This run uses the ASAP7 PDK with modified .lib files. The gates' delay, capacitance and power values were changed, so the results differ from those of the original ASAP7. The other PDK files (.lef, .gds, wire RC) are unchanged.

--- config.mk ---
export PLATFORM = asap7
export DESIGN_NAME = ber_sweep_sequencer
export DESIGN_NICKNAME = d
export VERILOG_FILES = /design/src/rtl/ber_sweep_sequencer.sv
export SDC_FILE = /design/constraint.sdc
export NUM_CORES = 1
export LEC_CHECK = 0
export ABC_AREA = 1
export BC_NLDM_LIB_FILES = /design/modified/asap7sc7p5t_AO_RVT_FF_nldm_211120.lib /design/modified/asap7sc7p5t_INVBUF_RVT_FF_nldm_220122.lib /design/modified/asap7sc7p5t_OA_RVT_FF_nldm_211120.lib /design/modified/asap7sc7p5t_SIMPLE_RVT_FF_nldm_211120.lib /design/modified/asap7sc7p5t_SEQ_RVT_FF_nldm_220123.lib
export BUFFER_PORTS_ARGS = -buffer_cell BUFx2_ASAP7_75t_R
export CAP_MARGIN = 40
export CORE_MARGIN = 1.5
export CORE_UTILIZATION = 56
export CORNER = BC
export CTS_CLUSTER_DIAMETER = 8
export DETAILED_ROUTE_END_ITERATION = 8
export PLACE_DENSITY = 0.77
export SLEW_MARGIN = 20
export SYNTH_ARGS = -nofsm -noshare
export SYNTH_HDL_FRONTEND = slang
export SYNTH_SLANG_ARGS = --single-unit
--- constraint.sdc ---
# times in ps, capacitances in fF
create_clock -name CLK -period 588 [get_ports CLK]
set_clock_uncertainty 10 [all_clocks]
set_input_delay 88.2 -clock CLK [delete_from_list [all_inputs] [get_ports CLK]]
set_output_delay 88.2 -clock CLK [all_outputs]
set_load 2 [all_outputs]
--- src/rtl/ber_sweep_sequencer.sv ---
// BER sweep sequencer: walks the stimulus block through MAIN/SUB modes, times
// clear/settle/dwell, stable-reads the counters and emits one record per step.
module ber_sweep_sequencer #(
  parameter int DWELL_W    = 32,
  parameter int SETTLE     = 16,
  parameter int FIRST_MODE = 9,
  parameter int LAST_MODE  = 31,
  parameter int MAX_TRY    = 4
) (
  input  logic               CLK,
  input  logic               RSTX,
  input  logic               START,
  input  logic               ABORT,
  input  logic [DWELL_W-1:0] DWELL,
  input  logic [7:0]         SUB_LAST,
  output logic [7:0]         MAIN_MODE,
  output logic [7:0]         SUB_MODE,
  output logic               CLR,
  input  logic [57:0]        RECV_CNT,
  input  logic [63:0]        ERR_CNT,
  output logic               RES_VALID,
  input  logic               RES_READY,
  output logic [7:0]         RES_MAIN,
  output logic [7:0]         RES_SUB,
  output logic [57:0]        RES_RECV,
  output logic [63:0]        RES_ERR,
  output logic               RES_UNSTABLE,
  output logic               BUSY,
  output logic               DONE
);

  localparam int SETTLE_W = (SETTLE > 1) ? $clog2(SETTLE) : 1;
  localparam int TRY_W    = (MAX_TRY > 1) ? $clog2(MAX_TRY) : 1;

  localparam logic [7:0]          FirstMode  = 8'(FIRST_MODE);
  localparam logic [7:0]          LastMode   = 8'(LAST_MODE);
  localparam logic [SETTLE_W-1:0] SettleLast = SETTLE_W'(SETTLE - 1);
  localparam logic [TRY_W-1:0]    TryLast    = TRY_W'(MAX_TRY - 1);

  typedef enum logic [2:0] {
    StIdle,
    StSetup,
    StRun,
    StSample,
    StReport
  } state_e;

  state_e              state_q;
  logic [7:0]          mainMode_q;
  logic [7:0]          subMode_q;
  logic                clr_q;
  logic [7:0]          subLast_q;
  logic [DWELL_W-1:0]  dwell_q;
  logic [SETTLE_W-1:0] settleCnt_q;
  logic [DWELL_W-1:0]  dwellCnt_q;
  logic [TRY_W-1:0]    tryCnt_q;
  logic                phase_q;
  logic [57:0]         firstRecv_q;
  logic [63:0]         firstErr_q;
  logic                resValid_q;
  logic [7:0]          resMain_q;
  logic [7:0]          resSub_q;
  logic [57:0]         resRecv_q;
  logic [63:0]         resErr_q;
  logic                resUnstable_q;
  logic                busy_q;
  logic                done_q;

  logic [DWELL_W-1:0]  dwellEff_d;
  logic                pairMatch_d;

  always_comb begin
    dwellEff_d  = (DWELL == '0) ? DWELL_W'(1) : DWELL;
    pairMatch_d = (firstRecv_q == RECV_CNT) && (firstErr_q == ERR_CNT);
  end

  // dwellCnt runs 1..dwell so the RUN exit needs no subtraction.
  always_ff @(posedge CLK) begin
    if (!RSTX) begin
      state_q       <= StIdle;
      mainMode_q    <= 8'd0;
      subMode_q     <= 8'd0;
      clr_q         <= 1'b1;
      subLast_q     <= 8'd0;
      dwell_q       <= DWELL_W'(1);
      settleCnt_q   <= '0;
      dwellCnt_q    <= '0;
      tryCnt_q      <= '0;
      phase_q       <= 1'b0;
      firstRecv_q   <= '0;
      firstErr_q    <= '0;
      resValid_q    <= 1'b0;
      resMain_q     <= 8'd0;
      resSub_q      <= 8'd0;
      resRecv_q     <= '0;
      resErr_q      <= '0;
      resUnstable_q <= 1'b0;
      busy_q        <= 1'b0;
      done_q        <= 1'b0;
    end else begin
      done_q <= 1'b0;
      if (ABORT && (state_q != StIdle)) begin
        state_q    <= StIdle;
        clr_q      <= 1'b1;
        mainMode_q <= 8'd0;
        subMode_q  <= 8'd0;
        resValid_q <= 1'b0;
        busy_q     <= 1'b0;
      end else begin
        unique case (state_q)
          StIdle: begin
            if (START && !ABORT) begin
              state_q     <= StSetup;
              dwell_q     <= dwellEff_d;
              subLast_q   <= SUB_LAST;
              mainMode_q  <= FirstMode;
              subMode_q   <= 8'd0;
              clr_q       <= 1'b1;
              settleCnt_q <= '0;
              busy_q      <= 1'b1;
            end
          end
          StSetup: begin
            if (settleCnt_q == SettleLast) begin
              state_q    <= StRun;
              clr_q      <= 1'b0;
              dwellCnt_q <= DWELL_W'(1);
            end else begin
              settleCnt_q <= settleCnt_q + SETTLE_W'(1);
            end
          end
          StRun: begin
            if (dwellCnt_q == dwell_q) begin
              state_q  <= StSample;
              phase_q  <= 1'b0;
              tryCnt_q <= '0;
            end else begin
              dwellCnt_q <= dwellCnt_q + DWELL_W'(1);
            end
          end
          StSample: begin
            if (!phase_q) begin
              firstRecv_q <= RECV_CNT;
              firstErr_q  <= ERR_CNT;
              phase_q     <= 1'b1;
            end else begin
              phase_q <= 1'b0;
              // Second sample of the pair closes the step, matching or not on the last try.
              if (pairMatch_d || (tryCnt_q == TryLast)) begin
                resRecv_q     <= RECV_CNT;
                resErr_q      <= ERR_CNT;
                resUnstable_q <= !pairMatch_d;
                resMain_q     <= mainMode_q;
                resSub_q      <= subMode_q;
                resValid_q    <= 1'b1;
                state_q       <= StReport;
              end else begin
                tryCnt_q <= tryCnt_q + TRY_W'(1);
              end
            end
          end
          StReport: begin
            if (resValid_q && RES_READY) begin
              resValid_q <= 1'b0;
              if (subMode_q < subLast_q) begin
                subMode_q   <= subMode_q + 8'd1;
                clr_q       <= 1'b1;
                settleCnt_q <= '0;
                state_q     <= StSetup;
              end else if (mainMode_q < LastMode) begin
                mainMode_q  <= mainMode_q + 8'd1;
                subMode_q   <= 8'd0;
                clr_q       <= 1'b1;
                settleCnt_q <= '0;
                state_q     <= StSetup;
              end else begin
                state_q    <= StIdle;
                clr_q      <= 1'b1;
                mainMode_q <= 8'd0;
                subMode_q  <= 8'd0;
                busy_q     <= 1'b0;
                done_q     <= 1'b1;
              end
            end
          end
          default: begin
            state_q <= StIdle;
            clr_q   <= 1'b1;
            busy_q  <= 1'b0;
          end
        endcase
      end
    end
  end

  assign MAIN_MODE    = mainMode_q;
  assign SUB_MODE     = subMode_q;
  assign CLR          = clr_q;
  assign RES_VALID    = resValid_q;
  assign RES_MAIN     = resMain_q;
  assign RES_SUB      = resSub_q;
  assign RES_RECV     = resRecv_q;
  assign RES_ERR      = resErr_q;
  assign RES_UNSTABLE = resUnstable_q;
  assign BUSY         = busy_q;
  assign DONE         = done_q;

endmodule
--- asap7_excerpts/config.mk ---
# From asap7/config.mk (excerpt)
# The design's config.mk overrides what is set with ?=.
export DONT_USE_CELLS          = *x1p*_ASAP7* *xp*_ASAP7*
export DONT_USE_CELLS          += SDF* ICG*
export PLACE_DENSITY ?= 0.60
export MIN_ROUTING_LAYER       ?= M2
export MIN_CLK_ROUTING_LAYER   ?= M4
export MAX_ROUTING_LAYER       ?= M7
--- asap7_excerpts/tech.lef ---
# From asap7/lef/asap7_tech_1x_201209.lef (excerpt)
LAYER M1
  TYPE ROUTING ;
  DIRECTION VERTICAL ;
  PITCH 0.036 ;
  WIDTH 0.018 ;
END M1
LAYER M2
  TYPE ROUTING ;
  DIRECTION HORIZONTAL ;
  WIDTH 0.018 ;
  PITCH 0.045 0.036 ;
END M2
LAYER M3
  TYPE ROUTING ;
  DIRECTION VERTICAL ;
  PITCH 0.036 ;
  WIDTH 0.018 ;
END M3
LAYER M4
  TYPE ROUTING ;
  DIRECTION HORIZONTAL ;
  PITCH 0.048 ;
  WIDTH 0.024 ;
END M4
LAYER M5
  TYPE ROUTING ;
  DIRECTION VERTICAL ;
  PITCH 0.048 ;
  WIDTH 0.024 ;
END M5
LAYER M6
  TYPE ROUTING ;
  DIRECTION HORIZONTAL ;
  PITCH 0.064 ;
  WIDTH 0.032 ;
END M6
LAYER M7
  TYPE ROUTING ;
  DIRECTION VERTICAL ;
  PITCH 0.064 ;
  WIDTH 0.032 ;
  TYPE ROUTING ;
  DIRECTION VERTICAL ;
END M7
# From asap7/lef/asap7sc7p5t_28_R_1x_220121a.lef (excerpt)
SITE asap7sc7p5t
  CLASS CORE ;
  SIZE 0.054 BY 0.270 ;
END asap7sc7p5t
--- asap7_excerpts/setRC.tcl ---
# From asap7/setRC.tcl (excerpt)
# Resistance in kohm and capacitance in fF, per um of wire. Final timing uses extracted values instead.
set_layer_rc -layer M2 -resistance 4.62311E-02 -capacitance 1.84542E-01
set_layer_rc -layer M3 -resistance 3.63251E-02 -capacitance 1.53955E-01
set_layer_rc -layer M4 -resistance 2.03083E-02 -capacitance 1.89434E-01
set_layer_rc -layer M5 -resistance 1.93005E-02 -capacitance 1.71593E-01
set_layer_rc -layer M6 -resistance 1.18619E-02 -capacitance 1.76146E-01
set_layer_rc -layer M7 -resistance 1.25311E-02 -capacitance 1.47030E-01
set_wire_rc -signal -resistance 3.23151E-02 -capacitance 1.73323E-01
set_wire_rc -clock -resistance 5.13971E-02 -capacitance 1.44549E-01
--- asap7_excerpts/modified/cells.lib ---
/* modified .lib (not the original values) */
/* An excerpt, not the whole library; the values are the modified ones that the flow read. Cells:
   for some kinds of gate, the type with the most instances after synthesis (run 1). It also covers
   part of the worst setup path after layout (run 1). Some of that path's arcs have their delay
   table, with only the index points near the path's slews and loads. Of an arc's conditions, only
   those that set its delay on the path are kept. The other tables are samples, cut to their first
   index points. All files have the units and conditions of the first. Everything else is left out.
   */
/* /design/modified/asap7sc7p5t_AO_RVT_FF_nldm_211120.lib (modified) */
library (asap7sc7p5t_AO_RVT_FF_nldm_211120) {
  delay_model : table_lookup;
  capacitive_load_unit (1,ff);
  leakage_power_unit : "1pW";
  time_unit : "1ps";
  voltage_unit : "1V";
  input_threshold_pct_fall : 50;
  input_threshold_pct_rise : 50;
  nom_voltage : 0.77;
  output_threshold_pct_fall : 50;
  output_threshold_pct_rise : 50;
  slew_lower_threshold_pct_fall : 10;
  slew_lower_threshold_pct_rise : 10;
  slew_upper_threshold_pct_fall : 90;
  slew_upper_threshold_pct_rise : 90;
  lu_table_template (delay_template_7x7_x1) {
    variable_1 : input_net_transition;
    variable_2 : total_output_net_capacitance;
  }
  power_lut_template (power_template_7x7_x1) {
    variable_1 : input_transition_time;
    variable_2 : total_output_net_capacitance;
  }
  cell (AOI21x1_ASAP7_75t_R) {
    area : 0.11664;
    leakage_power () {
      value : 93.7194;
    }
    pin (Y) {
      direction : output;
      function : "(!A1 * !B) + (!A2 * !B)";
      max_capacitance : 23.04;
      timing () {
        related_pin : "B";
        timing_sense : negative_unate;
        timing_type : combinational;
        when : "(A1 * !A2)";
        cell_rise (delay_template_7x7_x1) {
          index_1 ("10, 20, 40, 80");
          index_2 ("1.44, 2.88, 5.76, 11.52");
          values ( \
            "9.42784, 12.6411, 18.9847, 31.5586", \
            "11.915, 15.3783, 21.7505, 34.2488", \
            "15.326, 19.8628, 27.2353, 39.8492", \
            "19.8036, 25.7254, 35.4804, 50.7752" \
          );
        }
      }
      internal_power () {
        related_pin : "B";
        when : "(!A1 * !A2)";
        rise_power (power_template_7x7_x1) {
          index_1 ("5, 10");
          index_2 ("0.36, 0.72, 1.44");
          values ( \
            "0.21112, 0.214228, 0.217459", \
            "0.207567, 0.209292, 0.212334" \
          );
        }
      }
    }
    pin (A1) {
      direction : input;
      capacitance : 1.09102;
      rise_capacitance : 1.07649;
      fall_capacitance : 1.09102;
    }
    pin (A2) {
      direction : input;
      capacitance : 0.958998;
      rise_capacitance : 0.958179;
      fall_capacitance : 0.958998;
    }
    pin (B) {
      direction : input;
      capacitance : 1.09263;
      rise_capacitance : 1.09263;
      fall_capacitance : 1.09043;
    }
  }
}
/* /design/modified/asap7sc7p5t_INVBUF_RVT_FF_nldm_220122.lib (modified) */
library (asap7sc7p5t_INVBUF_RVT_FF_nldm_211120) {
  lu_table_template (delay_template_7x7_x1) {
    variable_1 : input_net_transition;
    variable_2 : total_output_net_capacitance;
  }
  cell (BUFx2_ASAP7_75t_R) {
    area : 0.0729;
    leakage_power () {
      value : 122.64;
    }
    pin (Y) {
      direction : output;
      function : "A";
      max_capacitance : 92.16;
    }
    pin (A) {
      direction : input;
      capacitance : 0.507797;
      rise_capacitance : 0.507797;
      fall_capacitance : 0.507501;
    }
  }
  cell (BUFx3_ASAP7_75t_R) {
    area : 0.08748;
    pin (Y) {
      direction : output;
      function : "A";
      max_capacitance : 92.16;
      timing () {
        related_pin : "A";
        timing_sense : positive_unate;
        timing_type : combinational;
        cell_rise (delay_template_7x7_x1) {
          index_1 ("10, 20");
          index_2 ("23.04, 46.08");
          values ( \
            "38.2438, 61.6921", \
            "41.3378, 64.8038" \
          );
        }
      }
    }
    pin (A) {
      direction : input;
      capacitance : 0.610291;
      rise_capacitance : 0.610162;
      fall_capacitance : 0.610291;
    }
  }
  cell (INVx1_ASAP7_75t_R) {
    area : 0.04374;
    leakage_power () {
      value : 64.9062;
    }
    pin (Y) {
      direction : output;
      function : "!A";
      max_capacitance : 46.08;
      timing () {
        related_pin : "A";
        timing_sense : negative_unate;
        timing_type : combinational;
        cell_rise (delay_template_7x7_x1) {
          index_1 ("20, 40, 80");
          index_2 ("1.44, 2.88");
          values ( \
            "11.0924, 15.4313", \
            "14.7708, 20.5831", \
            "19.9586, 27.7066" \
          );
        }
      }
    }
    pin (A) {
      direction : input;
      capacitance : 0.567484;
      rise_capacitance : 0.567453;
      fall_capacitance : 0.567484;
    }
  }
}
/* /design/modified/asap7sc7p5t_OA_RVT_FF_nldm_211120.lib (modified) */
library (asap7sc7p5t_OA_RVT_FF_nldm_211120) {
  lu_table_template (delay_template_7x7_x1) {
    variable_1 : input_net_transition;
    variable_2 : total_output_net_capacitance;
  }
  cell (OA21x2_ASAP7_75t_R) {
    area : 0.10206;
    pin (Y) {
      direction : output;
      function : "(A1 * B) + (A2 * B)";
      max_capacitance : 92.16;
      timing () {
        related_pin : "A1";
        timing_sense : positive_unate;
        timing_type : combinational;
        cell_fall (delay_template_7x7_x1) {
          index_1 ("20, 40, 80");
          index_2 ("1.44, 2.88, 5.76");
          values ( \
            "18.4318, 20.682, 24.4043", \
            "21.5951, 23.9184, 27.7582", \
            "26.3996, 28.8481, 32.8028" \
          );
        }
      }
    }
    pin (A1) {
      direction : input;
      capacitance : 0.544154;
      rise_capacitance : 0.536906;
      fall_capacitance : 0.544154;
    }
    pin (A2) {
      direction : input;
      capacitance : 0.570671;
      rise_capacitance : 0.570671;
      fall_capacitance : 0.57061;
    }
    pin (B) {
      direction : input;
      capacitance : 0.559962;
      rise_capacitance : 0.559962;
      fall_capacitance : 0.553742;
    }
  }
  cell (OAI21x1_ASAP7_75t_R) {
    area : 0.11664;
    leakage_power () {
      value : 99.8163;
    }
    pin (Y) {
      direction : output;
      function : "(!A1 * !A2) + (!B)";
      max_capacitance : 46.08;
    }
    pin (A1) {
      direction : input;
      capacitance : 1.0905;
      rise_capacitance : 1.0905;
      fall_capacitance : 1.07793;
    }
    pin (A2) {
      direction : input;
      capacitance : 0.94945;
      rise_capacitance : 0.948297;
      fall_capacitance : 0.94945;
    }
    pin (B) {
      direction : input;
      capacitance : 1.21342;
      rise_capacitance : 1.21288;
      fall_capacitance : 1.21342;
    }
  }
}
/* /design/modified/asap7sc7p5t_SIMPLE_RVT_FF_nldm_211120.lib (modified) */
library (asap7sc7p5t_SIMPLE_RVT_FF_nldm_250407) {
  lu_table_template (delay_template_7x7) {
    variable_1 : input_net_transition;
    variable_2 : total_output_net_capacitance;
  }
  power_lut_template (power_template_7x7) {
    variable_1 : input_transition_time;
    variable_2 : total_output_net_capacitance;
  }
  cell (AND3x1_ASAP7_75t_R) {
    area : 0.08748;
    cell_leakage_power : 140.571;
    leakage_power () {
      value : 140.571;
    }
    pin (Y) {
      direction : output;
      function : "(A * B * C)";
      max_capacitance : 46.08;
      timing () {
        related_pin : "A";
        timing_sense : positive_unate;
        timing_type : combinational;
        cell_rise (delay_template_7x7) {
          index_1 ("5, 10, 20");
          index_2 ("5.76, 11.52");
          values ( \
            "28.5976, 42.6287", \
            "29.7654, 43.8063", \
            "32.1178, 46.1724" \
          );
        }
      }
    }
    pin (A) {
      direction : input;
      capacitance : 0.509591;
      rise_capacitance : 0.508889;
      fall_capacitance : 0.509591;
    }
    pin (B) {
      direction : input;
      capacitance : 0.477709;
      rise_capacitance : 0.477709;
      fall_capacitance : 0.468995;
    }
    pin (C) {
      direction : input;
      capacitance : 0.503425;
      rise_capacitance : 0.503425;
      fall_capacitance : 0.494113;
    }
  }
  cell (MAJx2_ASAP7_75t_R) {
    area : 0.13122;
    cell_leakage_power : 137.678;
    leakage_power () {
      value : 137.678;
    }
    pin (Y) {
      direction : output;
      function : "(A * B) + (A * C) + (B * C)";
      max_capacitance : 92.16;
      timing () {
        related_pin : "A";
        timing_sense : positive_unate;
        timing_type : combinational;
        cell_rise (delay_template_7x7) {
          index_1 ("5, 10, 20");
          index_2 ("1.44, 2.88");
          values ( \
            "14.9038, 17.2096", \
            "16.1991, 18.5013", \
            "18.7614, 21.0568" \
          );
        }
      }
    }
    pin (A) {
      direction : input;
      capacitance : 0.653488;
      rise_capacitance : 0.653488;
      fall_capacitance : 0.653185;
    }
    pin (B) {
      direction : input;
      capacitance : 1.23819;
      rise_capacitance : 1.22725;
      fall_capacitance : 1.23819;
    }
    pin (C) {
      direction : input;
      capacitance : 1.06629;
      rise_capacitance : 1.06376;
      fall_capacitance : 1.06629;
    }
  }
  cell (NAND2x1_ASAP7_75t_R) {
    area : 0.08748;
    cell_leakage_power : 122.678;
    leakage_power () {
      value : 122.678;
    }
    pin (Y) {
      direction : output;
      function : "(!A) + (!B)";
      max_capacitance : 46.08;
      timing () {
        related_pin : "A";
        timing_sense : negative_unate;
        timing_type : combinational;
        cell_rise (delay_template_7x7) {
          index_1 ("5, 10");
          index_2 ("0.72, 1.44");
          values ( \
            "8.45288, 10.6353", \
            "10.2394, 12.4349" \
          );
        }
      }
    }
    pin (A) {
      direction : input;
      capacitance : 1.25162;
      rise_capacitance : 1.25162;
      fall_capacitance : 1.21256;
    }
    pin (B) {
      direction : input;
      capacitance : 1.25344;
      rise_capacitance : 1.25157;
      fall_capacitance : 1.25344;
    }
  }
  cell (NOR2x1_ASAP7_75t_R) {
    area : 0.08748;
    cell_leakage_power : 72.9379;
    leakage_power () {
      value : 72.9379;
    }
    pin (Y) {
      direction : output;
      function : "(!A * !B)";
      max_capacitance : 46.08;
      internal_power () {
        related_pin : "B";
        rise_power (power_template_7x7) {
          index_1 ("5, 10");
          index_2 ("0.72, 1.44, 2.88");
          values ( \
            "0.681849, 0.697607, 0.71028", \
            "0.66433, 0.677397, 0.694618" \
          );
        }
      }
    }
    pin (A) {
      direction : input;
      capacitance : 1.19838;
      rise_capacitance : 1.15803;
      fall_capacitance : 1.19838;
    }
    pin (B) {
      direction : input;
      capacitance : 1.21461;
      rise_capacitance : 1.21461;
      fall_capacitance : 1.21245;
    }
  }
  cell (NOR3x1_ASAP7_75t_R) {
    area : 0.16038;
    pin (Y) {
      direction : output;
      function : "(!A * !B * !C)";
      max_capacitance : 46.08;
      timing () {
        related_pin : "A";
        timing_sense : negative_unate;
        timing_type : combinational;
        cell_rise (delay_template_7x7) {
          index_1 ("5, 10");
          index_2 ("0.72, 1.44, 2.88");
          values ( \
            "5.69772, 7.45075, 10.8209", \
            "6.85491, 8.63144, 12.011" \
          );
        }
      }
    }
    pin (A) {
      direction : input;
      capacitance : 1.57875;
      rise_capacitance : 1.57875;
      fall_capacitance : 1.57357;
    }
    pin (B) {
      direction : input;
      capacitance : 1.53614;
      rise_capacitance : 1.48194;
      fall_capacitance : 1.53614;
    }
    pin (C) {
      direction : input;
      capacitance : 1.49292;
      rise_capacitance : 1.43283;
      fall_capacitance : 1.49292;
    }
  }
  cell (OR4x1_ASAP7_75t_R) {
    area : 0.10206;
    cell_leakage_power : 152.97;
    leakage_power () {
      value : 152.97;
    }
    pin (Y) {
      direction : output;
      function : "(A) + (B) + (C) + (D)";
      max_capacitance : 46.08;
      timing () {
        related_pin : "A";
        timing_sense : positive_unate;
        timing_type : combinational;
        cell_rise (delay_template_7x7) {
          index_1 ("5, 10, 20");
          index_2 ("0.72, 1.44, 2.88");
          values ( \
            "13.996, 16.8859, 22.3055", \
            "15.9958, 18.8891, 24.3246", \
            "18.7525, 21.7035, 27.1852" \
          );
        }
      }
    }
    pin (A) {
      direction : input;
      capacitance : 0.689777;
      rise_capacitance : 0.689777;
      fall_capacitance : 0.688149;
    }
    pin (B) {
      direction : input;
      capacitance : 0.644327;
      rise_capacitance : 0.632251;
      fall_capacitance : 0.644327;
    }
    pin (C) {
      direction : input;
      capacitance : 0.642951;
      rise_capacitance : 0.629649;
      fall_capacitance : 0.642951;
    }
    pin (D) {
      direction : input;
      capacitance : 0.661965;
      rise_capacitance : 0.647504;
      fall_capacitance : 0.661965;
    }
  }
  cell (TIELOx1_ASAP7_75t_R) {
    area : 0.04374;
    cell_leakage_power : 2.52893;
    leakage_power () {
      value : 2.52893;
    }
    pin (L) {
      direction : output;
      function : "0";
    }
  }
  cell (XNOR2x2_ASAP7_75t_R) {
    area : 0.16038;
    cell_leakage_power : 339.603;
    leakage_power () {
      value : 339.603;
    }
    pin (Y) {
      direction : output;
      function : "(A * B) + (!A * !B)";
      max_capacitance : 92.16;
      timing () {
        related_pin : "A";
        timing_sense : non_unate;
        timing_type : combinational;
        cell_rise (delay_template_7x7) {
          index_1 ("5, 10, 20");
          index_2 ("1.44, 2.88, 5.76");
          values ( \
            "20.9427, 23.2327, 27.3442", \
            "22.1096, 24.4051, 28.5125", \
            "24.152, 26.4446, 30.5626" \
          );
        }
      }
    }
    pin (A) {
      direction : input;
      capacitance : 1.19046;
      rise_capacitance : 1.18341;
      fall_capacitance : 1.19046;
    }
    pin (B) {
      direction : input;
      capacitance : 1.11577;
      rise_capacitance : 1.11577;
      fall_capacitance : 1.01004;
    }
  }
}
/* /design/modified/asap7sc7p5t_SEQ_RVT_FF_nldm_220123.lib (modified) */
library (asap7sc7p5t_SEQ_RVT_FF_nldm_220123) {
  lu_table_template (delay_template_7x7) {
    variable_1 : input_net_transition;
    variable_2 : total_output_net_capacitance;
  }
  power_lut_template (passive_power_template_7x1) {
    variable_1 : input_transition_time;
  }
  cell (DFFHQNx1_ASAP7_75t_R) {
    area : 0.2916;
    leakage_power () {
      value : 203.442;
    }
    pin (QN) {
      direction : output;
      function : "IQN";
      max_capacitance : 46.08;
      timing () {
        related_pin : "CLK";
        timing_sense : non_unate;
        timing_type : rising_edge;
        cell_fall (delay_template_7x7) {
          index_1 ("10, 20");
          index_2 ("2.88, 5.76, 11.52");
          values ( \
            "35.7689, 43.1218, 55.375", \
            "38.0181, 45.3734, 57.6518" \
          );
        }
      }
    }
    pin (CLK) {
      direction : input;
      capacitance : 0.600311;
      rise_capacitance : 0.595066;
      fall_capacitance : 0.600311;
      internal_power () {
        when : "(!D * !QN)";
        fall_power (passive_power_template_7x1) {
          index_1 ("5, 10");
          values ( \
            "0.729938, 0.724046" \
          );
        }
      }
    }
    pin (D) {
      direction : input;
      capacitance : 0.714552;
      rise_capacitance : 0.714552;
      fall_capacitance : 0.712144;
    }
    ff (IQN,IQNN) {
      clocked_on : "CLK";
      next_state : "!D";
    }
  }
}
# results with the modified .lib
-- Use of the excerpt's cells after synthesis (run 1)
- instances and area (library cell ; count ; area of all instances (µm²)):
    INVx1 ; 388 ; 16.971
    DFFHQNx1 ; 357 ; 104.101
    AOI21x1 ; 328 ; 38.258
    NOR2x1 ; 214 ; 18.721
    OAI21x1 ; 158 ; 18.429
    NAND2x1 ; 118 ; 10.323
    XNOR2x2 ; 111 ; 17.802
    BUFx2 ; 88 ; 6.415
    AND3x1 ; 59 ; 5.161
    OA21x2 ; 33 ; 3.368
    BUFx3 ; 30 ; 2.624
    NOR3x1 ; 8 ; 1.283
    OR4x1 ; 3 ; 0.306
    MAJx2 ; 2 ; 0.262
    TIELOx1 ; 1 ; 0.044
    other types (19) ; 358 ; 38.958
    all cells ; 2256 ; 283.027

-- Slew, load and delay along the final worst setup path (run 1)
Extracted parasitics: loads include the wires, and delays are computed at the effective capacitance, not at the whole load.
- path kind: reg2reg
- clock arrival at the launching flip-flop: 84.9 ps
- arc by arc (library cell ; arc ; transitions ; wire delay to the input (ps) ; input slew (ps) ; fanout ; output load (fF) ; cell delay (ps)):
    DFFHQNx1 ; CLK -> QN ; rise -> fall ; 0.0 ; 14.9 ; 7 ; 5.54 ; 43.5
    INVx1 ; A -> Y ; fall -> rise ; 0.4 ; 32.0 ; 3 ; 1.71 ; 14.2
    AND3x1 ; A -> Y ; rise -> rise ; 0.1 ; 17.6 ; 9 ; 9.52 ; 39.4
    INVx2 ; A -> Y ; rise -> fall ; 2.2 ; 58.8 ; 7 ; 9.40 ; 25.8
    AOI21x1 ; B -> Y ; fall -> rise ; 0.7 ; 36.6 ; 3 ; 4.81 ; 23.4
    INVx1 ; A -> Y ; rise -> fall ; 1.2 ; 34.0 ; 2 ; 1.84 ; 13.0
    AOI21x1 ; A2 -> Y ; fall -> rise ; 0.1 ; 16.6 ; 5 ; 5.48 ; 19.1
    BUFx6f ; A -> Y ; rise -> rise ; 0.3 ; 32.6 ; 11 ; 10.96 ; 24.2
    BUFx3 ; A -> Y ; rise -> rise ; 1.8 ; 19.2 ; 40 ; 36.21 ; 47.9
    INVx2 ; A -> Y ; rise -> fall ; 5.0 ; 96.7 ; 11 ; 14.15 ; 39.0
    OA21x2 ; A1 -> Y ; fall -> fall ; 2.0 ; 56.4 ; 1 ; 1.90 ; 24.2
    NOR3x1 ; A -> Y ; fall -> rise ; 0.3 ; 9.6 ; 1 ; 1.15 ; 7.8
- arrival: 420.8 ps
- data required time: 646.6 ps
- path slack: 225.9 ps

# results with the modified .lib
==> impl_metrics.py, run 1 <==
metrics = {
    "outcome": {
        "status": "finished, final reports clean",
    },
    "layout": {
        "drive_gt1_frac": 0.270,
        "syn_to_final_growth_pct": 13.6,
        "post-route-util": 0.646,
        "antennaDiodeCount": 0,
        "nets": 2684,
        "fin_cells": 2704,
        "fin_area_um2": 321,
    },
    "setup_path": {
        "critPathTopFamily": "buffers and inverters",
        "cp_slowest_cell": "BUFx3",
        "cp-end-kind": "flip-flop",
        "critPathKind": "reg2reg",
        "path_buf_inv": 6,
        "worstPathCellList": "INVx1, AND3x1, INVx2, AOI21x1, INVx1, AOI21x1, BUFx6f, BUFx3, INVx2, OA21x2, NOR3x1",
        "timing.rr.start": "state_q[1]",
        "cp.required_ps": 647,
        "arrival_ps": 421,
        "r2r_setup_slack_ps": 226,
        "r2r-end": "dwellCnt_q[25]",
        "startpoint": "state_q[1]",
        "crit_fanout": 40,
        "slowest_delay_ps": 48,
        "reg2reg_depth": 11,
        "critical_path.startpoint_type": "flip-flop",
    },
    "drt": {
        "routedWlPerCell_um": 2.43,
        "viasPerCell": 7.14,
        "dr_wl_m4_um": 650,
        "wl_m3_mm": 3.22,
        "wirelength_mm": 6.56,
        "vias": 19300,
        "drt_iter0_drc": 277,
        "wl_m2_mm": 2.33,
        "drc": 0,
        "antenna_left": 0,
        "drtPass1Iterations": 3,
    },
    "placement": {
        "port_buffers": 319,
        "dp_cells": 2648,
        "dp_hpwl_mm": 5.19,
        "gp_congestion": 0.570,
        "placed_area_um2": 306,
    },
    "floorplanning": {
        "ioPinCount": 326,
        "fp.dieW_um": 25.5,
        "core_um2": 497,
        "die-area_um2": 649,
        "die_y_um": 25.5,
        "initial_utilization": 0.569,
        "row_count": 82,
    },
    "job": {
        "maxCapViolations": 0,
    },
    "hold_path": {
        "min_delay_path_depth": 3,
        "hold_start": "ERR_CNT[26]",
        "hold_path_end": "RES_ERR[26]",
        "hold_class": "in2reg",
    },
    "clock_tree": {
        "hold_buffers": 0,
        "numClockSinks": 357,
        "ctsResizeCount": 0,
        "clk_pin_slew_ps": 17,
        "htreeDepth": 1,
        "root_buffer": "BUFx8",
        "tritoncts": "built",
        "clkLatencyLatePin_ps": 89,
        "numCtsBuffers": 30,
        "cts_setup_buffers": 0,
        "clock_path_buffers": 3,
    },
    "yosys": {
        "ys_seq_area_frac": 0.368,
        "syn_inst": 2256,
        "ys_warn_count": 1,
        "yosys_most_used_dff": "DFFHQNx1",
        "synth_common_cells": "388 x INVx1, 357 x DFFHQNx1, 328 x AOI21x1, 214 x NOR2x1, 178 x AO21x1",
        "synthTopCellsByArea": "DFFHQNx1 37%, AOI21x1 14%, NOR2x1 6.6%",
        "synth_top_area_frac": 0.368,
        "synth_largest_area_cell": "DFFHQNx1",
        "syn_avg_cell_area_um2": 0.125,
        "ys_types": 34,
        "ys_async_sr_fraction": 0,
        "synth_seq_cells": 357,
        "syn_area_um2": 283,
        "synth.most_common_cell": "INVx1",
    },
    "grt": {
        "grt_util_all_layers": 0.120,
        "grt_pass1_wl_mm": 9.98,
        "grt_pass1_vias": 18400,
        "gr-total-overflow": 0,
        "grt_start_max_net_pins": 83,
    },
    "sta": {
        "worstMarginPinSlew_ps": 225,
        "setup_violations": 0,
        "period_minus_slack_ps": 362,
        "rsz0062_at_grt": "false",
        "finalHoldViolations": 0,
        "finalSetupTns_ps": 0,
        "fmax_mhz": 2760,
        "whs_ps": 7.81,
        "slew-limit-headroom": 0.296,
        "period_share": 0.616,
        "slew_viol_final": 0,
    },
    "power": {
        "p_sw_w": 0.000945,
        "p_comb_frac": 0.258,
        "clkPwrFrac": 0.322,
        "seqPwrFrac": 0.420,
        "p_int_w": 0.00174,
        "irDropWorstVdd_v": 0.00354,
        "p_per_area_nw_per_um2": 8350,
        "swShare": 0.352,
        "p_leak_nw": 306,
    },
}
## state kept, by name, summed over array words and instances (netlist names), 2 cells and up
name / cells
RES_ERR: 64
SUB_MODE: 8
RES_SUB: 8
tryCnt_q: 2
subLast_q: 8
RES_RECV: 58
firstRecv_q: 58
state_q: 3
MAIN_MODE: 5
dwellCnt_q: 32
dwell_q: 32
RES_MAIN: 5
firstErr_q: 64
settleCnt_q: 4
## worst max path at each step
stage | to | slack, ps | depth (start not counted)
global placement | RES_RECV[49] | 186 | 14
detailed placement | RES_ERR[63] | 182 | 14
global route | dwellCnt_q[25] | 209 | 11
floorplan | RES_ERR[42] | 301 | 13
CTS | dwellCnt_q[25] | 225 | 11
finish | dwellCnt_q[25] | 226 | 11
## placed cells by master (no fill, tap or decap), types with 6 or more instances in the layout
cell type | Yosys | routed
NAND2x1 | 118 | 118
XOR2x2 | 70 | 70
AOI21x1 | 328 | 328
TIELOx1 | 1 | 6
DFFHQNx1 | 357 | 357
OA21x2 | 33 | 33
INVx1 | 388 | 386
NOR2x1 | 214 | 213
AO21x1 | 178 | 178
AOI211x1 | 13 | 13
XNOR2x2 | 111 | 111
AND2x2 | 50 | 50
AND4x1 | 13 | 13
NOR3x1 | 8 | 8
BUFx2 | 88 | 318
BUFx16f | 0 | 32
BUFx3 | 30 | 12
AND3x1 | 59 | 59
OA211x2 | 8 | 8
OAI21x1 | 158 | 158
BUFx6f | 1 | 10
## tightest hold or removal path, stage by stage
cell	delay (ps)
BUFx2	13
INVx1	8
AOI21x1	7
## per-stage QoR
| step | worst slack [ps] | total power, W |
|---|---|---|
| after floorplan | 301 | 0.00175 |
| after global routing | 209 | 0.00275 |
| after detailed placement | 182 | 0.00185 |
| final | 226 | 0.00268 |
| after CTS | 225 | 0.00269 |
| after global placement | 186 | 0.00184 |
## cell families after synthesis
family                   Yosys count  share of synthesized area
AO/OA/AOI/OAI                    725                      0.282
buffers and inverters            511                     0.0934
AND/OR/NAND/NOR                  479                      0.153
flip-flops                       357                      0.368
XOR/XNOR                         181                      0.103
adder cells (fa/ha/maj)            2                   0.000927
other                              1                   0.000155
## routing by layer
layer  vias up  GRT usage
M6           0          0
M4         266     0.0405
M7           -          0
M1        7664          -
M2       10400      0.255
M3        1017      0.252
M5           4     0.0373
## layout make-up
cell class	instances	area, um^2
multi-input cells	1387	152
flip-flops and latches	357	104
inverters	391	17.2
clock inverters	17	3.95
clock buffers	38	11.5
repair buffers	344	27.2
well taps	164	4.78
tie cells	6	0.262
fillers	2627	176
## power groups by stage
stage	Combinational (W)	Clock, W	Sequential (W)
floorplan	0.000598	0	0.00115
global placement	0.000679	0	0.00116
detailed placement	0.000690	0	0.00116
CTS	0.000692	0.000870	0.00113
global route	0.000722	0.000902	0.00113
finish	0.000692	0.000865	0.00113
Power figures use the tool's default switching activity.
==> run 2: changes to the inputs <==
- CORE_UTILIZATION: 56 -> 53
- PLACE_DENSITY: 0.77 -> 0.76
- clock period: 588 -> 290 ps (I/O delays scaled with it)
# results with the modified .lib
==> run 2 against run 1 <==
Against the previous run:
- hold slack lost 3.8 ps
- largest cell class unchanged
- worst setup slack lost 210 ps
- sequential share of layout area shrank 3.6 points
==> impl_metrics.py, run 2 (synthesis results as in run 1) <==
metrics = {
    "outcome": {
        "status": "finished, final reports clean",
    },
    "setup_path": {
        "r2r_setup_slack_ps": 16,
        "cp_slowest_cell": "DFFHQNx1",
        "timing.rr.start": "firstErr_q[44]",
        "cp.required_ps": 356,
        "cp_common_cell": "NOR2x1",
        "crit_fanout": 17,
        "reg2reg_depth": 15,
        "arrival_ps": 340,
        "critical_path.startpoint_type": "flip-flop",
        "worstPathCellList": "INVx1, NOR2x1, OAI21x1, NOR2x1, NAND2x1, NOR2x1, NAND2x1, NOR2x1, AOI21x1, NOR2x2, BUFx6f, BUFx3, OAI21x1, AOI21x1, BUFx2",
        "cp-end-kind": "flip-flop",
        "r2r-end": "RES_ERR[16]",
        "critPathKind": "reg2reg",
        "slowest_delay_ps": 38,
    },
    "clock_tree": {
        "clk_pin_slew_ps": 15,
        "cts_setup_buffers": 0,
        "tritoncts": "built",
        "numClockSinks": 357,
        "hold_buffers": 526,
        "root_buffer": "BUFx8",
        "clock_path_buffers": 3,
        "clkLatencyLatePin_ps": 87,
        "htreeDepth": 1,
        "ctsResizeCount": 0,
        "numCtsBuffers": 29,
    },
    "floorplanning": {
        "core_um2": 529,
        "initial_utilization": 0.535,
        "die-area_um2": 682,
        "ioPinCount": 326,
        "fp.dieW_um": 26.1,
        "row_count": 85,
        "die_y_um": 26.1,
    },
    "placement": {
        "gp_congestion": 0.583,
        "dp_hpwl_mm": 5.23,
        "port_buffers": 319,
    },
    "grt": {
        "grt_start_max_net_pins": 111,
        "global_route.usage.m2": 0.264,
        "grt_pass1_wl_mm": 11.2,
        "gr-total-overflow": 0,
        "grt_util_all_layers": 0.127,
        "top_usage_layer": "M3",
        "m3_usage": 0.284,
        "grtUsagem4": 0.0287,
        "grt_pass1_vias": 21500,
    },
    "sta": {
        "period_share": 0.945,
        "period_minus_slack_ps": 274,
        "finalHoldViolations": 0,
        "slew_viol_final": 0,
        "slew-limit-headroom": 0.255,
        "finalSetupTns_ps": 0,
        "setup_violations": 0,
        "rsz0062_at_grt": "false",
        "fmax_mhz": 3650,
        "worstMarginPinSlew_ps": 238,
    },
    "layout": {
        "nets": 3240,
        "post-route-util": 0.683,
        "layout_commonest_cell": "BUFx2",
        "drive_gt1_frac": 0.401,
        "syn_to_final_growth_pct": 27.8,
        "antennaDiodeCount": 0,
        "multi_input_area_um2": 152,
        "most-common-layout-cells": "846 x BUFx2, 386 x INVx1, 357 x DFFHQNx1",
        "regArea_um2": 104,
        "fillers": 2455,
    },
    "hold_path": {
        "hold_path_end": "firstRecv_q[34]",
        "min_delay_path_depth": 6,
        "hold_start": "RECV_CNT[34]",
        "hold_class": "in2reg",
    },
    "drt": {
        "antenna_left": 0,
        "vias": 22600,
        "drt_iter0_drc": 304,
        "wirelength_mm": 7.34,
        "drc": 0,
        "drtPass1Iterations": 4,
        "routedWlPerCell_um": 2.25,
        "viasPerCell": 6.91,
    },
    "power": {
        "p_per_area_nw_per_um2": 15100,
        "p_leak_nw": 341,
        "irDropWorstVdd_v": 0.00652,
    },
    "job": {
        "maxCapViolations": 0,
    },
}
## run 2: changes by cell type in the layout (fill, tap and decap cells not counted), moves of 3 or more
cell / delta
CKINVDCx5p33: +3
BUFx2: +528
BUFx3: +23
BUFx16f: -6
BUFx6f: +10
## run 2: through the flow
stage | area, um^2 | total power [W] | std cells | hold slack [ps] | setup WS [ps]
3_5_place_dp | 309 | 0.00376 | 2684 | 18.9 | 5.27
6_report | 362 | 0.00547 | 3265 | 4.01 | 16.1
4_1_cts | 362 | 0.00546 | 3263 | 0.0448 | 18.5
2_1_floorplan | 283 | 0.00354 | 2261 | 18.2 | 48.0
3_3_place_gp | 309 | 0.00374 | 2684 | 18.8 | 9.37
5_1_grt | 362 | 0.00561 | 3265 | 0.683 | 7.37
## run 2: worst max path at each step
stage	startpoint	to	depth (start not counted)
6_report	firstErr_q[44]	RES_ERR[16]	15
5_1_grt	firstErr_q[44]	RES_ERR[15]	15
4_1_cts	firstErr_q[44]	RES_ERR[15]	15
3_5_place_dp	ERR_CNT[44]	RES_RECV[14]	15
3_3_place_gp	ERR_CNT[44]	RES_RECV[1]	15
2_1_floorplan	RECV_CNT[24]	RES_ERR[42]	13
## run 2: report_power, final
group          switching (W)  leakage (nW)  internal [W]
combinational       0.000912           242      0.000639
sequential          0.000148          79.2       0.00213
clock               0.000921          18.9      0.000718
## run 2: area by class of cell
class / count / share of cell area
Timing Repair Buffer: 901 / 0.188
Inverter: 391 / 0.0476
Tie cell: 6 / 0.000726
Clock inverter: 20 / 0.0142
Clock buffer: 33 / 0.0263
Tap cell: 170 / 0.0137
Multi-Input combinational cell: 1387 / 0.422
Sequential cell: 357 / 0.288
## run 2: routing by layer
layer	part of all wire	routed length (um)
M7	0	0
M6	0	0
M5	0.052	381
M4	0.093	683
M3	0.52	3810
M2	0.34	2460
## run 2: worst max-delay path: cells and delay by family (launching register included)
family | cells | cell delay (ps)
buf+inv | 4 | 85
simple gates | 7 | 80
compound gates | 4 | 46
flops | 1 | 38
